==> src/rtl/cond_wait_responder_if.sv <==
// rtl/cond_wait_responder_if.sv - request/completion bundle for the condition-wait responder
//
// Signals:
//   req_valid / req_ready   request handshake (initiator -> responder)
//   req_target, req_mode    target sum and mode (0 = edge, 1 = level)
//   cancel                  abandon an armed wait
//   busy_o                  responder is not idle
//   fire_o                  one-cycle completion pulse
//   fire_sum                sum captured at detection, held until next fire
//   timeout_o               qualifies fire_o as a timeout completion
// Modports: master = initiator side, slave = responder side.

interface cond_wait_responder_if #(
    parameter int WIDTH = 32
);
    logic             req_valid;
    logic             req_ready;
    logic [WIDTH-1:0] req_target;
    logic             req_mode;
    logic             cancel;
    logic             busy_o;
    logic             fire_o;
    logic [WIDTH-1:0] fire_sum;
    logic             timeout_o;

    modport master (
        output req_valid, req_target, req_mode, cancel,
        input  req_ready, busy_o, fire_o, fire_sum, timeout_o
    );

    modport slave (
        input  req_valid, req_target, req_mode, cancel,
        output req_ready, busy_o, fire_o, fire_sum, timeout_o
    );
endinterface

==> src/rtl/cond_wait_responder.sv <==
// rtl/cond_wait_responder.sv - responder for condition waits on (a + b == target)
//
// Owns operands a/b, accepts one wait request at a time and emits a one-cycle
// fire pulse when the watched condition is satisfied.
//
// Ports:
//   clk, rst_n            clock, synchronous active-low reset
//   load, load_a, load_b  load operands (has priority over step)
//   step, inc_a, inc_b    a += inc_a, b += inc_b (wrapping)
//   a_o, b_o, sum_o       current operands and their wrapped sum
//   bus (slave)           request handshake, cancel, busy/fire/fire_sum/timeout
//
// Optional feature macro: COND_WAIT_TIMEOUT_EN
//   defined   - an armed wait is forced to fire with timeout_o=1 after
//               TIMEOUT_CYCLES armed cycles without detection or cancel
//   undefined - no counter, timeout_o is 0, armed waits are unbounded

module cond_wait_responder #(
    parameter int               WIDTH          = 32,
    parameter logic [WIDTH-1:0] A_INIT         = WIDTH'(8),
    parameter logic [WIDTH-1:0] B_INIT         = WIDTH'(4),
    parameter int               TIMEOUT_CYCLES = 64
) (
    input  logic                 clk,
    input  logic                 rst_n,
    input  logic                 load,
    input  logic [WIDTH-1:0]     load_a,
    input  logic [WIDTH-1:0]     load_b,
    input  logic                 step,
    input  logic [WIDTH-1:0]     inc_a,
    input  logic [WIDTH-1:0]     inc_b,
    output logic [WIDTH-1:0]     a_o,
    output logic [WIDTH-1:0]     b_o,
    output logic [WIDTH-1:0]     sum_o,
    cond_wait_responder_if.slave bus
);

    typedef enum logic [1:0] {
        IDLE  = 2'd0,
        ARMED = 2'd1,
        FIRE  = 2'd2
    } state_t;

    state_t           state;
    logic [WIDTH-1:0] a_q;
    logic [WIDTH-1:0] b_q;
    logic [WIDTH-1:0] target_q;
    logic             mode_q;
    logic             cond_prev;
    logic             fire_q;
    logic [WIDTH-1:0] fire_sum_q;
    logic             timeout_q;

    logic             cond;
    logic             hit;

    assign a_o   = a_q;
    assign b_o   = b_q;
    assign sum_o = a_q + b_q;

    // Condition is always judged from the registered operands, so a step
    // becomes visible to detection one cycle after it is commanded.
    assign cond = (sum_o == target_q);

    always_comb begin
        hit = 1'b0;
        if (mode_q) hit = cond;
        else        hit = (cond != cond_prev);
    end

    assign bus.req_ready = (state == IDLE);
    assign bus.busy_o    = (state != IDLE);
    assign bus.fire_o    = fire_q;
    assign bus.fire_sum  = fire_sum_q;
    assign bus.timeout_o = timeout_q;

`ifdef COND_WAIT_TIMEOUT_EN
    localparam int CNT_W = (TIMEOUT_CYCLES < 2) ? 1 : $clog2(TIMEOUT_CYCLES);
    localparam logic [CNT_W-1:0] CNT_LAST = CNT_W'(TIMEOUT_CYCLES - 1);
    logic [CNT_W-1:0] cnt_q;
`else
    logic unused_timeout_param;
    assign unused_timeout_param = ^TIMEOUT_CYCLES;
`endif

    always_ff @(posedge clk) begin
        if (!rst_n) begin
            state      <= IDLE;
            a_q        <= A_INIT;
            b_q        <= B_INIT;
            target_q   <= '0;
            mode_q     <= 1'b0;
            cond_prev  <= 1'b0;
            fire_q     <= 1'b0;
            fire_sum_q <= '0;
            timeout_q  <= 1'b0;
`ifdef COND_WAIT_TIMEOUT_EN
            cnt_q      <= '0;
`endif
        end else begin
            // Operands move in every state; load overrides step.
            if (load) begin
                a_q <= load_a;
                b_q <= load_b;
            end else if (step) begin
                a_q <= a_q + inc_a;
                b_q <= b_q + inc_b;
            end

            case (state)
                IDLE: begin
                    fire_q    <= 1'b0;
                    timeout_q <= 1'b0;
                    if (bus.req_valid) begin
                        target_q  <= bus.req_target;
                        mode_q    <= bus.req_mode;
                        // Baseline for edge mode uses this cycle's operands.
                        cond_prev <= (sum_o == bus.req_target);
                        state     <= ARMED;
`ifdef COND_WAIT_TIMEOUT_EN
                        cnt_q     <= '0;
`endif
                    end
                end
                ARMED: begin
                    cond_prev <= cond;
                    // Priority: detection, then cancel, then timeout.
                    if (hit) begin
                        fire_sum_q <= sum_o;
                        fire_q     <= 1'b1;
                        timeout_q  <= 1'b0;
                        state      <= FIRE;
                    end else if (bus.cancel) begin
                        state <= IDLE;
                    end
`ifdef COND_WAIT_TIMEOUT_EN
                    else if (cnt_q == CNT_LAST) begin
                        fire_sum_q <= sum_o;
                        fire_q     <= 1'b1;
                        timeout_q  <= 1'b1;
                        state      <= FIRE;
                    end else begin
                        cnt_q <= cnt_q + 1'b1;
                    end
`endif
                end
                FIRE: begin
                    fire_q    <= 1'b0;
                    timeout_q <= 1'b0;
                    state     <= IDLE;
                end
                default: begin
                    fire_q    <= 1'b0;
                    timeout_q <= 1'b0;
                    state     <= IDLE;
                end
            endcase
        end
    end

endmodule
==> src/flat_wrapper.sv <==
// flat-port wrapper written by rule: the top's interface ports become plain ports
module cond_wait_responder_flat 
#(
    parameter int               WIDTH          = 32,
    parameter logic [WIDTH-1:0] A_INIT         = WIDTH'(8),
    parameter logic [WIDTH-1:0] B_INIT         = WIDTH'(4),
    parameter int               TIMEOUT_CYCLES = 64
)
  (clk, rst_n, load, load_a, load_b, step, inc_a, inc_b, a_o, b_o, sum_o, bus_req_valid, bus_req_target, bus_req_mode, bus_cancel, bus_req_ready, bus_busy_o, bus_fire_o, bus_fire_sum, bus_timeout_o);
  cond_wait_responder_if #(.WIDTH(WIDTH)) bus_i ();
  input  logic clk;
  input  logic rst_n;
  input  logic load;
  input  logic [WIDTH-1:0] load_a;
  input  logic [WIDTH-1:0] load_b;
  input  logic step;
  input  logic [WIDTH-1:0] inc_a;
  input  logic [WIDTH-1:0] inc_b;
  output logic [WIDTH-1:0] a_o;
  output logic [WIDTH-1:0] b_o;
  output logic [WIDTH-1:0] sum_o;
  input wire logic [$bits(bus_i.req_valid)-1:0] bus_req_valid;
  input wire logic [$bits(bus_i.req_target)-1:0] bus_req_target;
  input wire logic [$bits(bus_i.req_mode)-1:0] bus_req_mode;
  input wire logic [$bits(bus_i.cancel)-1:0] bus_cancel;
  output wire logic [$bits(bus_i.req_ready)-1:0] bus_req_ready;
  output wire logic [$bits(bus_i.busy_o)-1:0] bus_busy_o;
  output wire logic [$bits(bus_i.fire_o)-1:0] bus_fire_o;
  output wire logic [$bits(bus_i.fire_sum)-1:0] bus_fire_sum;
  output wire logic [$bits(bus_i.timeout_o)-1:0] bus_timeout_o;
  assign bus_i.req_valid = bus_req_valid;
  assign bus_i.req_target = bus_req_target;
  assign bus_i.req_mode = bus_req_mode;
  assign bus_i.cancel = bus_cancel;
  assign bus_req_ready = bus_i.req_ready;
  assign bus_busy_o = bus_i.busy_o;
  assign bus_fire_o = bus_i.fire_o;
  assign bus_fire_sum = bus_i.fire_sum;
  assign bus_timeout_o = bus_i.timeout_o;
  cond_wait_responder #(.WIDTH(WIDTH), .A_INIT(A_INIT), .B_INIT(B_INIT), .TIMEOUT_CYCLES(TIMEOUT_CYCLES)) u_core (.clk(clk), .rst_n(rst_n), .load(load), .load_a(load_a), .load_b(load_b), .step(step), .inc_a(inc_a), .inc_b(inc_b), .a_o(a_o), .b_o(b_o), .sum_o(sum_o), .bus(bus_i));
endmodule
==> config.mk <==
export PLATFORM = asap7
export DESIGN_NAME = cond_wait_responder_flat
export DESIGN_NICKNAME = d
export VERILOG_FILES = /design/src/rtl/cond_wait_responder_if.sv /design/src/rtl/cond_wait_responder.sv /design/src/flat_wrapper.sv
export SDC_FILE = /design/constraint.sdc
export NUM_CORES = 1
export LEC_CHECK = 0
export BUFFER_PORTS_ARGS = -buffer_cell BUFx2_ASAP7_75t_R
export CAP_MARGIN = 25
export CORE_ASPECT_RATIO = 1.5
export CORE_MARGIN = 2
export CORE_UTILIZATION = 35
export CORNER = TC
export DETAILED_ROUTE_END_ITERATION = 6
export GPL_ROUTABILITY_DRIVEN = 1
export GPL_TIMING_DRIVEN = 1
export SYNTH_ARGS = -nofsm -noshare
export SYNTH_HDL_FRONTEND = slang
export SYNTH_SLANG_ARGS = --single-unit
==> constraint.sdc <==
# times in ps, capacitances in fF
create_clock -name clk -period 620 [get_ports clk]
set_clock_uncertainty 15 [all_clocks]
set_input_delay 186 -clock clk [delete_from_list [all_inputs] [get_ports clk]]
set_output_delay 186 -clock clk [all_outputs]
set_load 2 [all_outputs]
After elaboration in Yosys (flattened, before gate mapping)
Index checks and enable logic that the tools add are counted.
{"block": "word_totals", "input_bits": 167, "register_bits": 133, "wordCells": 37, "out_inout_bits": 132}
{"block": "op_classes", "mux": 11, "eq_ne": 6, "n_reduce_logical": 9, "n_addsub": 3}
{"cell": "$mux W32", "count": 4}
{"cell": "$add A32 B32 Y32", "count": 3}
{"cell": "$eq A32 B32 Y1", "count": 2}
{"cell": "$reduce_and A2 Y1", "count": 5}
{"cell": "$mux W2", "count": 3}
{"cell": "$reduce_bool A2 Y1", "count": 3}
{"cell": "$pmux W2 S2", "count": 1}
{"cell": "$ne A3 B2 Y1 const B", "count": 1}
{"cell": "$eq A2 B1 Y1 const B", "count": 1}
{"cell": "$logic_not A2 Y1", "count": 1}
{"cell": "$mux W1", "count": 2}
{"cell": "$ne A2 B2 Y1 const B", "count": 1}
{"cell": "$pmux W1 S2", "count": 1}
{"cell": "$ne A1 B1 Y1", "count": 1}

Longest topological paths before layout
Gate-level depths: netlist (run 1).
{"block": "logic_depth", "ltp_word": 6, "ltp_mapped": 17, "ltp_nobuf": 16}

Worst setup path before layout (run 1)
Ideal clock, no wire load.
{"block": "synth_path", "path_type": "reg2reg", "startpoint": "register u_core.b_q[1], in the netlist u_core.b_o[1]", "endpoint": "register u_core.fire_sum_q[14], in the netlist u_core.bus.fire_sum[14]", "setup_time_ps": 20.2, "slack_ps": -11.1, "t_required_ps": 584.8, "arrival_time_ps": 595.9, "n_path_buf": 2, "path_stages_with_launch": 17, "path_cell_list": "DFFHQNx1 INVx1 FAx1 MAJx2 MAJx2 OA211x2 OR4x1 AND5x1 OR4x1 BUFx3 XOR2x2 AND4x1 AND4x1 XNOR2x2 NAND2x1 BUFx2 OA211x2"}
{"block": "synth_between", "elab_chain_len": 5}
{"item": "from (decl)", "line_no": "cond_wait_responder.sv:46", "text": "logic [WIDTH-1:0] b_q;"}
{"item": "from (signal assigned)", "line_no": "cond_wait_responder.sv:104", "text": "b_q <= load_b;"}
{"item": "from (signal assigned)", "line_no": "cond_wait_responder.sv:107", "text": "b_q <= b_q + inc_b;"}
{"item": "$add A32 B32 Y32 *", "line_no": "cond_wait_responder.sv:59", "text": "assign sum_o = a_q + b_q;"}
{"item": "via sum_o[24]", "line_no": "flat_wrapper.sv:21", "text": "output logic [WIDTH-1:0] sum_o;"}
{"item": "$eq A32 B32 Y1 *", "line_no": "cond_wait_responder.sv:63", "text": "assign cond = (sum_o == target_q);"}
{"item": "$ne A1 B1 Y1", "line_no": "cond_wait_responder.sv:68", "text": "else hit = (cond != cond_prev);"}
{"item": "$mux W1 *", "line_no": "cond_wait_responder.sv:67", "text": "if (mode_q) hit = cond;"}
{"item": "$reduce_and A2 Y1 (no source line) *"}
{"item": "to (signal assigned)", "line_no": "cond_wait_responder.sv:129", "text": "fire_sum_q <= sum_o;"}
{"item": "to (decl)", "line_no": "cond_wait_responder.sv:51", "text": "logic [WIDTH-1:0] fire_sum_q;"}
The timed path passes the listed nets; every way through them passes the cells marked *.
A chain may end at the register's enable or synchronous reset.

Final worst setup path (run 1)
{"block": "layout_path", "startpoint": "register u_core.a_q[0], in the netlist u_core.a_o[0]", "endpoint": "output port sum_o[24]"}
{"block": "layout_between", "elab_chain_len": 1}
{"item": "from (decl)", "line_no": "cond_wait_responder.sv:45", "text": "logic [WIDTH-1:0] a_q;"}
{"item": "from (signal assigned)", "line_no": "cond_wait_responder.sv:103", "text": "a_q <= load_a;"}
{"item": "from (signal assigned)", "line_no": "cond_wait_responder.sv:106", "text": "a_q <= a_q + inc_a;"}
{"item": "$add A32 B32 Y32", "line_no": "cond_wait_responder.sv:59"}
{"item": "to (decl)", "line_no": "flat_wrapper.sv:21"}
No other way between the ends.

==> results.cfg, run 1 <==
[run_status]
status = finished with violations
violations = negative setup slack

[timing]
fmax_mhz = 1555
setup_ws_ps = -23.23
whs_ps = 61.80
setup_violations = 28
worstMarginPinSlew_ps = 224.0
post-route-period-util_pct = 103.7
drv_slew = 0
layout_min_cycle_time_ps = 643.2
hold_viol_final = 0
slew_headroom_pct = 29.99
rsz0062_at_grt = yes

[yosys]
yosys_warnings = 1
synthArstFlopShare_pct = 0
synth-seq-cells = 133
yosysSeqAreaShare_pct = 19.74
synth_nets = 1786
postSynthCellCount = 1616
syn_area_per_cell_sq_um = 0.1215
synth_flop_cell = DFFHQNx1
synth.distinct_cells = 42
synth_area_sq_um = 196.4

[cells_and_area]
drive_gt1_share_pct = 58.74
multi_input_area_sq_um = 141.9
seqCellArea_sq_um = 38.84
post-route-util_pct = 43.41
nFillCells = 2831
antennaDiodeCount = 0
finalNetCount = 2142
syn_to_final_growth_pct = 21.93

[floorplan]
coreArea_sq_um = 551.7
die_y_um = 33.01
rows = 106
die_width_um = 23.34
boundaryPins = 299
initial_core_util_pct = 35.60
die_area_sq_um = 770.6

[global_route]
grt_usage_pct = 8.769
gr-total-overflow = 0
grt_pass1_wl_mm = 8.360
grt_pass1_vias = 14570
grt_max_degree = 87

[clock_network]
cts.path.max_buffers = 2
clock-sinks = 133
cts_tree = built
cts_buffers = 17
worstSkewPairLatency_ps = 82
clk_pin_slew_worst_paths_ps = 14
clock-root-buffer = BUFx8
htreeDepth = 4

[setup_path]
cp_max_fo = 3
arrival_ps = 442
critPathKind = flip-flop to primary output
critPathCaptureType = primary output
startpoint_type = flip-flop
critPathRequiredTime_ps = 419

[route]
drt_iter0_markers = 302
drtAntennaViolNets = 0
dr_wl_m3_mm = 2.816
firstDrtPassIters = 4
wire_per_inst_um = 2.679
wl_m4_um = 609
num_vias = 16100
drc = 0
wl_m2_mm = 2.202
routed_via_density = 7.329
wirelength_mm = 5.886

[placement]
dp_slack_ps = -30.96
portBuffers = 297
dp_hpwl_mm = 4.846
gp_congestion = 0.6022

[run]
maxCapViolations = 0

[pwr]
ir_worst_vdd_uv = 2359
cellLeakagePower_nw = 221.9
power_mw = 1.292
power_density_nw_per_um2 = 5394

[min_path]
hold_path.class = flip-flop to flip-flop
## placed cells by master (no fill, tap or decap), drive strengths merged, types with 28 or more instances in the layout
cell      n
INV     171
OA21     50
XNOR2   203
NAND2   104
OR3      45
OA211   125
OR2      35
DFFHQN  133
XOR2     69
BUF     473
AO21    122
MAJ      58
AND3     42
OAI21    28
OR4      28
AND2    114
## area by class of cell
class                           count  share of cell area, %
Clock buffer                       27                  3.269
Multi-Input combinational cell   1207                  59.24
Sequential cell                   133                  16.22
Inverter                          166                  3.080
Tap cell                          212                  2.581
Clock inverter                      5                 0.1887
Tie cell                            1                0.01826
Timing Repair Buffer              446                  15.41
## synth_stat cells, drive strengths merged, types with 5 or more instances
cell,n,area share [%]
INV,166,3.7
AND2,114,5.1
XNOR2,203,17
MAJ,58,3.9
OA211,125,7.4
AO221,27,2.0
OA21,50,2.6
NOR2,25,1.1
AO211,5,0.59
AOI211,8,0.71
AO22,23,1.5
AO21,122,5.4
AND4,27,1.4
AND3,42,1.9
AOI21,16,0.95
AO32,6,0.36
OA22,17,1.3
DFFHQN,133,20
OAI21,28,1.7
AND5,7,0.42
OR3,45,2.0
BUF,109,4.4
NAND2,104,4.6
OR4,28,1.5
XOR2,69,5.6
OR2,35,1.6
## cells by family (layout without fill, tap and decap cells)
logic type / count (synthesis) / count (layout) / synth area share (%)
AND/OR/NAND/NOR: 437 / 437 / 20.26
other: 1 / 1 / 0.02227
adder cells (fa/ha/maj): 61 / 61 / 4.186
AO/OA/AOI/OAI: 437 / 437 / 25.42
buffers and inverters: 275 / 644 / 8.069
flip-flops: 133 / 133 / 19.74
XOR/XNOR: 272 / 272 / 22.29
## stage by stage
stage / std cells / cell area (sq um) / TNS, ps
floorplan: 1616 / 196.5 / 0
finish: 2197 / 239.5 / -189.3
global route: 2197 / 239.5 / -838.1
CTS: 2169 / 236.2 / -394.2
detailed placement: 2093 / 222.9 / -167.8
global placement: 2093 / 222.9 / -153.8
## power breakdown
group | switching (mW) | internal, mW | total, mW
Sequential | 0.0202 | 0.281 | 0.301
Clock | 0.129 | 0.272 | 0.401
Combinational | 0.259 | 0.331 | 0.590
Total | 0.408 | 0.884 | 1.29
## sequential cells by signal (all words and copies together) (netlist names)
| name | flops |
|---|---|
| u_core.a_o | 32 |
| u_core.bus.fire_sum | 32 |
| u_core.b_o | 32 |
| u_core.target_q | 32 |
| u_core.cond_prev | 1 |
| u_core.state | 2 |
| u_core.mode_q | 1 |
| u_core.bus.fire_o | 1 |
## metal layers
layer | global-route usage [%] | vias to the layer above
M6 | 0 | 0
M2 | 18.18 | 8786
M5 | 2.766 | 2
M1 | - | 6267
M3 | 17.80 | 861
M4 | 3.928 | 186
M7 | 0 | -
## final timing paths
check	from	to	slack (ps)	cells after the start
worst max-delay path	u_core.a_o[0]$_SDFFE_PN0P_	sum_o[24]	-23	10
worst min-delay path	u_core.bus.fire_o$_SDFFE_PN0P_	u_core.bus.fire_o$_SDFFE_PN0P_	62	2
worst max register to register	u_core.a_o[0]$_SDFFE_PN0P_	u_core.bus.fire_sum[6]$_SDFFE_PN0P_	-5	17
worst min register to register	u_core.bus.fire_o$_SDFFE_PN0P_	u_core.bus.fire_o$_SDFFE_PN0P_	62	2
## critical path, stage by stage (launching register included)
cell	delay (ps)
DFFHQNx1	55
NOR2x1	19
FAx1	26
MAJx2	35
MAJx2	32
OA211x2	37
OR4x1	42
AND5x1	27
OR4x1	41
BUFx3	26
BUFx6f	18
## timing repair
| action | CTS | global route |
|---|---|---|
| gates resized for setup | 41 | 24 |
| pin swaps | 48 | 45 |
| hold buffers | 0 | 0 |
| cloned | 0 | 3 |
| setup buffers | 44 | 26 |
| setup endpoints to repair | 15 | 52 |
Power figures use the tool's default switching activity.
==> run 2, diff against run 1 <==
Settings changed: SKIP_CTS_REPAIR_TIMING set to 1.
==> run 2 against run 1 <==
  * The flow still finishes with violations (negative setup slack)
  * Utilization decreased by 0.095 points
  * Worst setup slack lost 20 ps
  * Sequential power is essentially flat
  * Sequential share of layout area about the same
  * Worst hold slack got worse by 0.15 ps
  * Power fell by 0.22%
  * Maximum frequency fell by 3.0%
  * Wire length down 1.1%
  * Combinational power hardly changed
  * Critical path type unchanged
==> results.cfg, run 2 (synthesized netlist as in run 1, its figures left out) <==
[pwr]
cellLeakagePower_nw = 220.6
combPwrFrac_pct = 45.5
clockPowerShare_pct = 31.1
ir_worst_vdd_uv = 2353
p_int_mw = 0.8827
power_density_nw_per_um2 = 5394
p_sw_mw = 0.4060
swShare_pct = 31.50
pwr-share-seq_pct = 23.4

[cells_and_area]
fin_cells = 2194
multi_input_area_sq_um = 141.9
syn_to_final_growth_pct = 21.67
layout_commonest_cell = BUFx2
antennaDiodeCount = 0
nFillCells = 2856
drive_gt1_share_pct = 58.63
post-route-util_pct = 43.31
seqCellArea_sq_um = 38.86
layout_common_cells = 279 x BUFx2, 192 x XNOR2x2, 159 x INVx1, 138 x BUFx3, 128 x DFFHQNx1
finalNetCount = 2139

[run_status]
violations = negative setup slack
status = finished with violations

[setup_path]
crit_path_end = sum_o[24]
cp_max_fo = 6
critPathRequiredTime_ps = 419
arrival_ps = 462
max_stage_delay_ps = 58
critPathKind = flip-flop to primary output
cp_top_family = simple AND/OR/NAND/NOR gates
critPathLaunch = u_core.b_o[1]$_SDFFE_PN0P_
rrSetupSlack_ps = -11
cp_slowest_cell = DFFHQNx1
startpoint_type = flip-flop
crit_chain = INVx2, FAx1, MAJx2, MAJx2, OA211x2, OR4x1, AND5x1, OR4x1, BUFx3, BUFx6f
regToRegEndpoint = u_core.bus.fire_sum[12]$_SDFFE_PN0P_
critPathCaptureType = primary output
rr_worst_depth = 16
crit_cells = 10
critPathBufInv = 3
r2r_start = u_core.b_o[1]$_SDFFE_PN0P_

[timing]
setup_ws_ps = -43.47
whs_ps = 61.64
layout_min_cycle_time_ps = 663.5
rsz0062_at_grt = yes
slew_headroom_pct = 32.49
hold_viol_final = 0
setup_violations = 39
post-route-period-util_pct = 107.0
fmax_mhz = 1507
drv_slew = 0
worstMarginPinSlew_ps = 216.0

[floorplan]
initial_core_util_pct = 35.60
die_y_um = 33.01
boundaryPins = 299
rows = 106
die_width_um = 23.34
die_area_sq_um = 770.6
coreArea_sq_um = 551.7

[route]
wirelength_mm = 5.821
wire_per_inst_um = 2.653
drt_iter0_markers = 300
firstDrtPassIters = 6
drc = 0
drtAntennaViolNets = 0
routed_via_density = 7.296
num_vias = 16010

[global_route]
grt_usage_pct = 8.638
grt_pass1_wl_mm = 8.244
gr-total-overflow = 0
grt_pass1_vias = 14340
grt_max_degree = 87

[placement]
dp_hpwl_mm = 4.846
dp.cells = 2093
gp_congestion = 0.6022
portBuffers = 297

[clock_network]
clk_pin_slew_worst_paths_ps = 13
worstSkewPairLatency_ps = 81
clock-root-buffer = BUFx8
cts_buffers = 17
clock-sinks = 133
htreeDepth = 4
cts.path.max_buffers = 2
cts_tree = built

[min_path]
hold_path.class = flip-flop to flip-flop

[run]
maxCapViolations = 0
==> run 2: worst min path at each step <==
stage | from | end | depth (start not counted)
finish | u_core.bus.fire_o$_SDFFE_PN0P_ | u_core.bus.fire_o$_SDFFE_PN0P_ | 2
global route | u_core.bus.fire_o$_SDFFE_PN0P_ | u_core.bus.fire_o$_SDFFE_PN0P_ | 2
CTS | u_core.bus.fire_o$_SDFFE_PN0P_ | u_core.bus.fire_o$_SDFFE_PN0P_ | 2
detailed placement | u_core.bus.fire_o$_SDFFE_PN0P_ | u_core.bus.fire_o$_SDFFE_PN0P_ | 2
global placement | u_core.bus.fire_o$_SDFFE_PN0P_ | u_core.bus.fire_o$_SDFFE_PN0P_ | 2
floorplan | u_core.cond_prev$_SDFFE_PN0P_ | u_core.cond_prev$_SDFFE_PN0P_ | 3
==> run 2: tightest hold or removal path: stages, from the launching register on <==
cell,delay [ps]
DFFHQNx1,48
INVx1,10
OA211x2,31
==> run 2: power groups by stage <==
stage | Combinational [mW] | Sequential [mW] | Clock (mW)
5_1_grt | 0.612 | 0.303 | 0.413
4_1_cts | 0.550 | 0.302 | 0.404
6_report | 0.587 | 0.302 | 0.401
3_3_place_gp | 0.546 | 0.308 | 0
3_5_place_dp | 0.549 | 0.309 | 0
2_1_floorplan | 0.446 | 0.298 | 0
==> run 2: cell type report <==
| cell class | count | area share (%) |
|---|---|---|
| tap | 212 | 2.587 |
| clock buffer | 27 | 3.276 |
| inverter | 166 | 3.081 |
| sequential | 133 | 16.26 |
| tie | 1 | 0.01830 |
| timing repair buffer | 443 | 15.23 |
| multi-input combinational | 1207 | 59.36 |
| clock inverter | 5 | 0.1891 |
==> run 2: layer usage <==
layer  wire length [um]  GRT usage, %
M3                 2792         17.47
M7                    0             0
M4                  593         3.953
M2                 2173         17.87
M6                    0             0
M5                  261         2.776
==> run 2: metrics by stage <==
stage | setup slack [ps] | setup TNS, ps | power, mW | cell area (sq um)
2_1_floorplan | 4.596 | 0 | 0.7445 | 196.5
3_3_place_gp | -29.50 | -153.8 | 0.8540 | 222.9
3_5_place_dp | -30.96 | -167.8 | 0.8572 | 222.9
4_1_cts | -57.16 | -414.8 | 1.256 | 231.2
5_1_grt | -57.38 | -960.3 | 1.328 | 239.0
6_report | -43.47 | -311.4 | 1.289 | 239.0
==> run 3, diff against run 2 <==
Settings changed: BUFFER_PORTS_ARGS -buffer_cell BUFx2_ASAP7_75t_R to -buffer_cell BUFx4_ASAP7_75t_R, CORE_MARGIN 2 to unset.
Clock period 620 ps to 660 ps, I/O delays scaled along.
==> run 3 against run 2 <==
  * The run still ends with negative setup slack unresolved
  * Die area shrank 14%
  * Combinational power fell by 6.5%
  * Non-clock buffer count shrank 39
  * First-iteration DRC count down 14%
  * Worst setup slack gained 37 ps
  * Sequential power decreased by 6%
  * Register-to-register slack better by 16 ps
  * Final area is 1.3% higher
  * Critical endpoint is now sum_o[31]
  * Largest power group unchanged
==> results.cfg, run 3 (synthesized netlist as in run 1, its figures left out) <==
[run_status]
status = finished with violations
violations = negative setup slack

[cells_and_area]
antennaDiodeCount = 0
finalNetCount = 2100
seqCellArea_sq_um = 38.93
drive_gt1_share_pct = 57.80
syn_to_final_growth_pct = 23.25
nFillCells = 2906
layout_commonest_cell = BUFx4
multi_input_area_sq_um = 141.8
layout_common_cells = 290 x BUFx4, 192 x XNOR2x2, 162 x INVx1, 125 x OA211x2, 123 x DFFHQNx1

[pwr]
pwr-share-seq_pct = 24.0
power_density_nw_per_um2 = 4905
combPwrFrac_pct = 46.2
power_mw = 1.187
ir_worst_vdd_uv = 2157
swShare_pct = 31.90
cellLeakagePower_nw = 228.6
clockPowerShare_pct = 29.7
p_sw_mw = 0.3788
p_int_mw = 0.8084

[floorplan]
die_width_um = 21.34
die_area_sq_um = 661.9
initial_core_util_pct = 35.27
die_y_um = 31.01
coreArea_sq_um = 556.9
rows = 107
boundaryPins = 299

[clock_network]
worstSkewPairLatency_ps = 82
cts.path.max_buffers = 2
clock-root-buffer = BUFx8
htreeDepth = 4
cts_tree = built
clk_pin_slew_worst_paths_ps = 13
cts_buffers = 17
clock-sinks = 133

[setup_path]
critPathRequiredTime_ps = 447
rr_worst_depth = 16
cp_max_fo = 4
startpoint_type = flip-flop
max_stage_delay_ps = 56
arrival_ps = 453
critPathKind = flip-flop to primary output
cp_slowest_cell = DFFHQNx1
critPathCaptureType = primary output
crit_chain = BUFx3, OA211x2, OR3x2, OA221x2, OA211x2, OA222x2, NAND2x1, XNOR2x2, BUFx6f
crit_path_frequent_cell = OA211x2

[placement]
dp_hpwl_mm = 4.535
portBuffers = 297
gp_congestion = 0.5909

[route]
num_vias = 15820
drc = 0
drt_iter0_markers = 258
wirelength_mm = 5.518
firstDrtPassIters = 4
wire_per_inst_um = 2.558
drtAntennaViolNets = 0
routed_via_density = 7.332

[global_route]
grt_pass1_vias = 14330
grt_max_degree = 105
gr-total-overflow = 0
grt_pass1_wl_mm = 8.108
grt_usage_pct = 9.795

[run]
maxCapViolations = 0

[timing]
slew_headroom_pct = 46.14
hold_viol_final = 0
worstMarginPinSlew_ps = 172.3
rsz0062_at_grt = yes
fmax_mhz = 1501
totalNegativeSetupSlack_ps = -16.08
setup_violations = 3
layout_min_cycle_time_ps = 666.3
drv_slew = 0
setup_ws_ps = -6.338
post-route-period-util_pct = 101.0

[min_path]
whs_path_depth = 2
hold_path.class = flip-flop to flip-flop
-- run 3: per-layer routing --
metal  part of all wire [%]  vias up  wire (um)  track usage (%)
M7                        0        -          0                0
M2                       39     8724       2178            21.76
M4                      8.3      142        460            3.214
M6                        0        0          0                0
M3                       50      770       2759            20.52
M1                        -     6180          -                -
M5                      2.2        0        120            1.883
-- run 3: area by class of cell --
cell class                 count  area share, %
tie                            1        0.01807
timing repair buffer         404          16.56
clock buffer                  24          2.903
sequential                   133          16.08
multi-input combinational   1207          58.57
inverter                     166          3.023
clock inverter                 8         0.2650
tap                          214          2.578
-- run 3: worst paths after layout --
kind                                                            end                            from  slack [ps]
worst min-delay path                 u_core.bus.fire_o$_SDFFE_PN0P_  u_core.bus.fire_o$_SDFFE_PN0P_          62
worst max register to register  u_core.bus.fire_sum[7]$_SDFFE_PN0P_      u_core.a_o[1]$_SDFFE_PN0P_           5
worst min register to register       u_core.bus.fire_o$_SDFFE_PN0P_  u_core.bus.fire_o$_SDFFE_PN0P_          62
worst max-delay path                                      sum_o[31]      u_core.a_o[1]$_SDFFE_PN0P_          -6
-- run 3: critical path: cells and delay by family (launching register included) --
family	cells	cell delay, ps
simple gates	2	56
flops	1	56
xor+xnor	1	45
compound gates	4	164
buf+inv	2	47
-- run 3: through the flow --
step	hold slack [ps]	setup slack [ps]	util, %	cells	cell area (sq um)
after global routing	66.55	-21.01	43.47	2157	242.1
after detailed placement	63.92	-11.29	41.22	2075	229.6
after global placement	63.74	-10.12	41.22	2075	229.6
final	62.38	-6.338	43.47	2157	242.1
after CTS	64.24	-46.70	42.60	2107	237.2
after floorplan	66.43	28.88	-	1616	196.4
-- run 3: power groups by stage --
| stage | Sequential (mW) | Combinational (mW) | Clock [mW] |
|---|---|---|---|
| after floorplan | 0.280 | 0.419 | 0 |
| after global placement | 0.292 | 0.530 | 0 |
| after detailed placement | 0.292 | 0.532 | 0 |
| after CTS | 0.286 | 0.534 | 0.356 |
| after global routing | 0.286 | 0.572 | 0.365 |
| final | 0.285 | 0.549 | 0.353 |
